<file path="src/rtl/jtkicker_colmix.sv">
// Kicker final colour mixer: object/char priority, char LUT and RGB palette PROMs, blanking.
// Optional macro JTKICKER_GFXEN_EN: honour gfx_en layer enables (otherwise both layers forced on).
module jtkicker_colmix #(
    parameter SIMFILE_PAL = "",
    parameter SIMFILE_LUT = ""
)(
    input  logic       rst,
    input  logic       clk,
    input  logic       pxl_cen,
    input  logic       LHBL,
    input  logic       LVBL,
    input  logic [3:0] obj_pxl,
    input  logic [7:0] scr_pxl,
    input  logic [1:0] gfx_en,
    input  logic [8:0] prog_addr,
    input  logic [7:0] prog_data,
    input  logic       prog_en,
    output logic [2:0] red,
    output logic [2:0] green,
    output logic [1:0] blue,
    output logic       LHBL_dly,
    output logic       LVBL_dly
);

    localparam int unsigned OBJW = 4;
    localparam int unsigned SCRW = 8;
    localparam int unsigned IDXW = 5;
    localparam int unsigned RGBW = 8;

    // Init files only matter to simulation models; the PROMs here load through prog_*.
    localparam bit unused_simfiles = |{SIMFILE_PAL, SIMFILE_LUT};

    logic [1:0] gfx_eff;
`ifdef JTKICKER_GFXEN_EN
    assign gfx_eff = gfx_en;
`else
    logic unused_gfx_en;
    assign unused_gfx_en = ^gfx_en;
    assign gfx_eff       = 2'b11;
`endif

    logic [3:0]      lut_mem [256];
    logic [RGBW-1:0] pal_mem [32];
    logic [3:0]      lut_q;
    logic [RGBW-1:0] pal_q;

    logic [OBJW-1:0] s1_obj_q;
    logic [SCRW-1:0] s1_scr_q;
    logic            s1_lhbl_q, s1_lvbl_q;
    logic [IDXW-1:0] s2_idx_q, s2_idx_d;
    logic            s2_lhbl_q, s2_lvbl_q;
    logic [RGBW-1:0] rgb_q, rgb_d;
    logic            lhbl_dly_q, lvbl_dly_q;
    logic            pal_we;

    // Palette writes outside 0..31 are dropped rather than aliased.
    assign pal_we = prog_en && !prog_addr[8] && (prog_addr[7:5] == 3'd0);

    // PROMs: continuous synchronous read, writable at any time, never reset.
    always_ff @(posedge clk) begin
        if (prog_en && prog_addr[8]) begin
            lut_mem[prog_addr[7:0]] <= prog_data[3:0];
        end
        if (pal_we) begin
            pal_mem[prog_addr[4:0]] <= prog_data;
        end
        lut_q <= lut_mem[s1_scr_q];
        pal_q <= pal_mem[s2_idx_q];
    end

    // Objects always win when opaque; char LUT value 0 is the backdrop entry.
    always_comb begin
        s2_idx_d = IDXW'(0);
        rgb_d    = RGBW'(0);
        if ((s1_obj_q != 4'd0) && gfx_eff[1]) begin
            s2_idx_d = {1'b1, s1_obj_q};
        end else if (gfx_eff[0]) begin
            s2_idx_d = {1'b0, lut_q};
        end
        if (s2_lhbl_q && s2_lvbl_q) begin
            rgb_d = pal_q;
        end
    end

    always_ff @(posedge clk or posedge rst) begin
        if (rst) begin
            s1_obj_q   <= '0;
            s1_scr_q   <= '0;
            s1_lhbl_q  <= 1'b0;
            s1_lvbl_q  <= 1'b0;
            s2_idx_q   <= '0;
            s2_lhbl_q  <= 1'b0;
            s2_lvbl_q  <= 1'b0;
            rgb_q      <= '0;
            lhbl_dly_q <= 1'b0;
            lvbl_dly_q <= 1'b0;
        end else if (pxl_cen) begin
            s1_obj_q   <= obj_pxl;
            s1_scr_q   <= scr_pxl;
            s1_lhbl_q  <= LHBL;
            s1_lvbl_q  <= LVBL;
            s2_idx_q   <= s2_idx_d;
            s2_lhbl_q  <= s1_lhbl_q;
            s2_lvbl_q  <= s1_lvbl_q;
            rgb_q      <= rgb_d;
            lhbl_dly_q <= s2_lhbl_q;
            lvbl_dly_q <= s2_lvbl_q;
        end
    end

    assign red      = rgb_q[2:0];
    assign green    = rgb_q[5:3];
    assign blue     = rgb_q[7:6];
    assign LHBL_dly = lhbl_dly_q;
    assign LVBL_dly = lvbl_dly_q;

endmodule

</file>
<file path="config.mk">
export PLATFORM = ihp-sg13g2
export DESIGN_NAME = jtkicker_colmix
export DESIGN_NICKNAME = d
export VERILOG_FILES = /design/src/rtl/jtkicker_colmix.sv
export SDC_FILE = /design/constraint.sdc
export NUM_CORES = 1
export LEC_CHECK = 0
export BUFFER_PORTS_ARGS = -buffer_cell sg13g2_buf_2
export CAP_MARGIN = 25
export CORE_ASPECT_RATIO = 0.5
export CORE_MARGIN = 24
export CORE_UTILIZATION = 55
export CTS_CLUSTER_DIAMETER = 30
export CTS_CLUSTER_SIZE = 7
export DETAILED_ROUTE_END_ITERATION = 8
export PLACE_DENSITY = 0.77
export SYNTH_ARGS = -nofsm -noshare
export SYNTH_HDL_FRONTEND = slang
export SYNTH_SLANG_ARGS = --single-unit
</file>
<file path="constraint.sdc">
create_clock -name clk -period 1.4 [get_ports clk]
set_input_delay 0.28 -clock clk [delete_from_list [all_inputs] [get_ports clk]]
set_output_delay 0.28 -clock clk [all_outputs]
set_load 0.1 [all_outputs]
</file>
# Yosys cells after proc, flatten, opt, wreduce, memory -nomap -nowiden
# Memories as Yosys holds them, arrays and structs flattened. A register that Yosys moved wholly into a read port is not among the register bits.
# Index checks and enable logic that the tools add are counted.
dict set report op_classes {
  muxes 6
  reduce_logical 7
}
# op n
set op_table {}
lappend op_table {{$mux 8} 1}
lappend op_table {{$mux 5} 1}
lappend op_table {{$logic_and 1x1->1} 4}
lappend op_table {{$mux 1} 4}
lappend op_table {{$reduce_bool 4->1} 1}
lappend op_table {{$logic_not 3->1} 1}
lappend op_table {{$logic_not 1->1} 1}
dict set report totals {
  register_bits 31
  mem_bits_rw 1280
  inputBits 37
  output_inout_bits 10
  wordCells 25
  mem_count 2
}
# name words word_bits rd rd_clocked_by_memory_dff write_ports line_no
set memory_table {}
lappend memory_table {lut_mem 256 4 1 1 1 42} ;# logic [3:0] lut_mem [256];
lappend memory_table {pal_mem 32 8 1 1 1 43} ;# logic [RGBW-1:0] pal_mem [32];

# Longest topological paths before layout
# Gate-level depths: netlist of run 1.
dict set report depth {
  ltp_word 5
  ltp_mapped 12
  ltp_nobuf 8
}

# Least setup slack after synthesis of run 1
# No wires, ideal clock.
dict set report synth_path {
  path_type {reg2reg}
  start {register s1_scr_q[2]}
  end {register lut_q[0] (read register of lut_mem)}
  setup_time_ns 0.126
  t_arrival_ns 1.298
  required_time_ns 1.274
  path_slack_ns -0.024
  path_stages_with_launch 10
  path_cell_list {dfrbpq_1 -> buf_16 -> buf_16 -> buf_16 -> buf_4 -> mux4_1 -> mux4_1 -> mux2_1 -> o21ai_1 -> nand3_1}
}
# element line_no
set synth_lines {}
lappend synth_lines {{from (decl)} 48} ;# logic [SCRW-1:0] s1_scr_q;
lappend synth_lines {{from (signal assigned)} 99} ;# s1_scr_q <= scr_pxl;
lappend synth_lines {{to (decl)} 44} ;# logic [3:0] lut_q;

==> results_dict.tcl, run 1 <==
set metrics [dict create \
    p_switching_w 0.0191 \
    hold_path_end "s1_scr_q[1]" \
    grt_usage_pct 12.4 \
    htreeDepth 6 \
    area_growth_pct 29.5 \
    dr_total_vias 40569 \
    grt_pass1_wl_um 369000 \
    antennaDiodeCount 0 \
    cts_sinks 1323 \
    r2r_end "lut_q[1]" \
    holdPathStages 3 \
    hp-class "input port to register" \
    dieArea_sq_um 259000 \
    synth-warning-count 1 \
    setup_violations 4 \
    worst_ep_required_time_ns 1.72 \
    gp_congestion 0.517 \
    fp.dieH_um 372 \
    cpPeakStageDelay_ns 0.27 \
    slew_viol_final 0 \
    routedWlPerCell_um 38.8 \
    worst_path_max_delay_cell "mux4_1" \
    clock_latency_ns 0.43 \
    setup-tns-final_ns -1.94 \
    r2r_setup_slack_ns -0.50 \
    yosysTopAreaCell "dfrbpq_1" \
    dr.pass1.iters 5 \
    antenna_found_initial 0 \
    cp_top_family "multiplexers" \
    fmax_ghz 0.526 \
    overflow 0 \
    ys.flop_type "dfrbpq_1" \
    rows 85 \
    syn_inst 4220 \
    via_per_inst 6.20 \
    drv.max_cap_violation_count 0 \
    relSlewSlack_pct 84.6 \
    clockPowerShare_pct 47.1 \
    synthTopCellsByCount "1339 x mux2_1, 1323 x dfrbpq_1, 333 x mux4_1" \
    clock-root-buffer "buf_16" \
    pwr-share-seq_pct 46.5 \
    crit_fanout 8 \
    yosysMostFrequentCell "mux2_1" \
    io_pins 47 \
    finalClockSkew_ns 0.0118 \
    reg2reg_from "s1_scr_q[2]" \
    min_period_ns 1.90 \
    p_leak_nw 5110 \
    hold_violations 0 \
    p_comb_share_pct 6.4 \
    die_w_um 696 \
    fin_util_pct 71.8 \
    fin_crit_sh_pct 136 \
    clock_path_buffers 4 \
    routed_wl_um 254000 \
    cp_data_arrival_time_ns 2.22 \
    drc 0 \
    r2r_cells 11 \
    clkTransAtPathRegs_ns 0.02 \
    synth.area.top_cells "dfrbpq_1 56%, mux2_1 21%, mux4_1 11%" \
    drv_fanout 1 \
    cp_num_buf_inv 5 \
    endpoint_kind "register" \
    synth_seq_cells 1323 \
    fin_ws_ns -0.500 \
    drive_gt1_share_pct 19.3 \
    avgSynthCellArea_sq_um 27.3 \
    crit_path_frequent_cell "buf_16" \
    initial_core_util_pct 55.4 \
    cts_tree "done" \
    grt_setup_unrepaired "yes" \
    drt_iter0_drc 2399 \
    core_sq_um 208000 \
    grt_max_degree 17 \
    p_int_w 0.0952 \
    swShare_pct 16.7 \
    place_ws_ns -1.16 \
    tightest_slew_ns 0.386 \
    fin_nets 6429 \
    port_buffers 44 \
    synth_cell_type_count 39 \
    crit_chain "buf_8 -> buf_16 -> buf_16 -> buf_16 -> mux4_1 -> mux4_1 -> a22oi_1 -> nand3_1 -> buf_4 -> mux2_1 -> a21o_1" \
    startpoint_type "register" \
    ant_nets 0 \
    dp_hpwl_um 186000 \
    outcome "finished with violations" \
    hp-start "scr_pxl[1]" \
    yosysSeqAreaShare_pct 56.2 \
    violations "max-fanout violations, negative setup slack" \
    cts_buffers 330 \
    grt_pass1_vias 43805 \
    vdd.ir_drop.worst_uv 53200 \
    taps 0 \
    synth_top_area_share_pct 56.2 \
    power.density_nw_per_um2 765 \
    syn-cell-area_sq_um 115000 \
    worstSetupPathType "register to register" \
]
-- metrics by stage --
step	cells	hold WS, ns	power, W	instance area (sq um)
finish	6545	0.114	0.114	149000
global route	6545	0.00398	0.116	149000
CTS	6538	0.00449	0.114	149000
detailed placement	6035	0.272	0.0605	131000
global placement	6032	0.274	0.0604	131000
floorplan	5511	0.262	0.0584	125000
-- worst min-delay path: stages --
cell and delay [ns]:
buf_2 0.08, nand2_1 0.06, o21ai_1 0.08
-- state kept, by name, indices dropped and copies added (netlist names), 4 cells and up --
signal and count:
lut_mem 1024, lut_q 4, pal_mem 256, pal_q 8, rgb_q 8, s1_obj_q 4, s1_scr_q 8, s2_idx_q 5
-- cell usage in the layout, fill, tap and decap left out, drive strengths merged, types with 3 or more instances in the layout --
cell,netlist,routed
a21o,7,7
dlygate4sd3,0,13
a221oi,20,20
dfrbpq,1323,1323
nand4,8,8
mux4,333,333
a21oi,27,27
and2,17,17
nand2,183,183
a22oi,34,34
nor3,17,17
mux2,1346,1346
tiehi,1,1292
or2,20,20
nor2b,21,21
buf,419,1344
nor2,224,224
nor4,3,3
nand3,55,55
inv,19,115
nand2b,62,62
o21ai,74,74
-- power groups by stage --
stage / Combinational (W) / Sequential, W / Clock (W)
final: 0.00735 / 0.0532 / 0.0538
after global routing: 0.00769 / 0.0532 / 0.0554
after CTS: 0.00713 / 0.0532 / 0.0537
after detailed placement: 0.00698 / 0.0535 / 0
after global placement: 0.00689 / 0.0535 / 0
after floorplan: 0.00509 / 0.0533 / 0
-- how the worst max path moves through the flow --
stage | cells after the start | to | from
finish | 11 | lut_q[1] | s1_scr_q[2]
CTS | 11 | lut_q[1] | s1_scr_q[2]
global route | 12 | lut_q[3] | s1_scr_q[2]
floorplan | 9 | lut_q[0] | s1_scr_q[2]
detailed placement | 12 | lut_q[3] | s1_scr_q[2]
global placement | 11 | lut_q[3] | s1_scr_q[2]
-- layer usage --
layer | wire [um] | up-vias | GRT usage (%)
Metal1 | - | 20041 | -
Metal5 | 689 | - | 0.116
Metal2 | 131000 | 19533 | 29.6
Metal3 | 115000 | 971 | 20.4
Metal4 | 7130 | 24 | 0.222
-- area by class of cell --
cell class | count | area [sq um]
Multi-Input combinational cell | 2458 | 44700
Clock inverter | 96 | 668
Tie cell | 1292 | 9380
Timing Repair Buffer | 968 | 12900
Fill cell | 7696 | 58700
Clock buffer | 389 | 16700
Inverter | 19 | 111
Sequential cell | 1323 | 64800
-- kinds of logic after synthesis --
logic type      after synthesis  share of synthesized area (%)
compound gates              162                           1.45
buf+inv                     438                           5.07
other cells                   1                        0.00629
simple gates                617                           5.10
mux                        1679                           32.2
flops                      1323                           56.2
-- timing repair --
item	CTS	global route
pin swaps	11	15
hold buffers	13	0
gates cloned	0	0
setup buffers	7	7
gates resized for setup	13	21
hold endpoints to repair	15	0
setup endpoints to repair	5	7
Power figures use the tool's default switching activity.
==> run 2, diff against run 1 <==
- SKIP_CTS_REPAIR_TIMING: default -> 1
==> results_dict.tcl, run 2 (synthesis gave the netlist of run 1 again) <==
set metrics [dict create \
    antennaDiodeCount 0 \
    endpoint_kind "register" \
    drt_iter0_drc 2397 \
    dieArea_sq_um 259000 \
    overflow 0 \
    grt_pass1_wl_um 368000 \
    cp_top_family "multiplexers" \
    antenna_found_initial 0 \
    rows 85 \
    dr_total_vias 40699 \
    clock-root-buffer "buf_16" \
    die_w_um 696 \
    ant_nets 0 \
    clkTransAtPathRegs_ns 0.02 \
    worst_path_max_delay_cell "mux4_1" \
    fp.dieH_um 372 \
    setup-tns-final_ns -1.89 \
    clock_latency_ns 0.43 \
    grt_setup_unrepaired "yes" \
    fmax_ghz 0.523 \
    drive_gt1_share_pct 19.3 \
    tightest_slew_ns 0.364 \
    outcome "finished with violations" \
    r2r_setup_slack_ns -0.51 \
    grt_pass1_vias 43718 \
    cts_buffers 330 \
    startpoint_type "register" \
    fin_util_pct 71.8 \
    port_buffers 44 \
    hold_violations 0 \
    vdd.ir_drop.worst_uv 53200 \
    worst_ep_required_time_ns 1.72 \
    slew_viol_final 0 \
    cpPeakStageDelay_ns 0.26 \
    violations "max-fanout violations, negative setup slack" \
    gp_congestion 0.517 \
    reg2reg_from "s1_scr_q[2]" \
    dr.pass1.iters 5 \
    setup_violations 4 \
    core_sq_um 208000 \
    min_period_ns 1.91 \
    routed_wl_um 254000 \
    placement.cell_area_sq_um 131000 \
    io_pins 47 \
    via_per_inst 6.22 \
    worstSetupPathType "register to register" \
    design_area_sq_um 149000 \
    power.density_nw_per_um2 765 \
    fin_crit_sh_pct 137 \
    p_leak_nw 5110 \
    area_growth_pct 29.5 \
    fin_ws_ns -0.511 \
    routedWlPerCell_um 38.7 \
    taps 0 \
    cts_sinks 1323 \
    grt_usage_pct 12.3 \
    layout_common_cells "1338 x mux2_1, 1321 x dfrbpq_1, 1292 x tiehi" \
    crit_chain "buf_1 -> buf_4 -> buf_8 -> buf_16 -> mux4_1 -> mux4_1 -> nand3_1 -> nand3_1 -> buf_4 -> mux2_1 -> a21o_1" \
    cp_data_arrival_time_ns 2.23 \
    final_common_cell "mux2_1" \
    largest_reg_flops 1024 \
    drc 0 \
    fin_nets 6432 \
    finalClockSkew_ns 0.0110 \
    n_fill_cell 7684 \
    clock_path_buffers 4 \
    r2r_end "lut_q[1]" \
    drv_fanout 1 \
    r2r_cells 11 \
    crit_fanout 8 \
    grt_max_degree 17 \
    htreeDepth 6 \
    cp_num_buf_inv 5 \
    hp-class "input port to async pin" \
    dp_hpwl_um 186000 \
    cts_tree "done" \
    relSlewSlack_pct 85.5 \
    drv.max_cap_violation_count 0 \
    initial_core_util_pct 55.4 \
]
run 2: area by class of cell:
class                   instances  area [sq um]  share of cell area (%)
clock buffers                 389         16700                    11.2
tie cells                    1292          9380                    6.28
inverters                      19           111                  0.0741
multi-input cells            2458         44700                    29.9
flip-flops and latches       1323         64800                    43.4
repair buffers                971         13000                    8.69
clock inverters                96           668                   0.447
run 2: routing by layer:
| metal | global-route usage [%] | up-vias | wire (um) |
|---|---|---|---|
| Metal1 | - | 20049 | - |
| Metal2 | 29.6 | 19603 | 131000 |
| Metal3 | 20.3 | 1021 | 115000 |
| Metal4 | 0.247 | 26 | 7230 |
| Metal5 | 0.116 | - | 647 |
run 2: worst register-to-register path, stage delays in order, from the launching register on:
cell and delay (ns):
dfrbpq_2 0.19, buf_1 0.11, buf_4 0.13, buf_8 0.11, buf_16 0.10, mux4_1 0.26
mux4_1 0.25, nand3_1 0.08, nand3_1 0.18, buf_4 0.13, mux2_1 0.13, a21o_1 0.12
run 2: per-stage QoR:
| stage | hold slack (ns) | total power [W] | worst slack (ns) | cells |
|---|---|---|---|---|
| after floorplan | 0.262 | 0.0584 | 0.00559 | 5511 |
| after global placement | 0.274 | 0.0604 | -0.603 | 6032 |
| after detailed placement | 0.272 | 0.0605 | -1.16 | 6035 |
| after CTS | -0.0660 | 0.114 | -1.13 | 6520 |
| after global routing | 0.00456 | 0.116 | -0.591 | 6548 |
| final | 0.117 | 0.114 | -0.511 | 6548 |
run 2: where the power goes:
part	switching, W	internal [W]
Combinational	0.00329	0.00406
Sequential	0.000474	0.0527
Clock	0.0153	0.0385
run 2: worst max path at each step:
stage | to | cells after the start | slack [ns] | startpoint
after CTS | lut_q[1] | 11 | -1.13 | s1_scr_q[2]
after global placement | lut_q[3] | 11 | -0.60 | s1_scr_q[2]
after floorplan | lut_q[0] | 9 | 0.006 | s1_scr_q[2]
after global routing | lut_q[1] | 11 | -0.59 | s1_scr_q[2]
final | lut_q[1] | 11 | -0.51 | s1_scr_q[2]
after detailed placement | lut_q[3] | 12 | -1.16 | s1_scr_q[2]
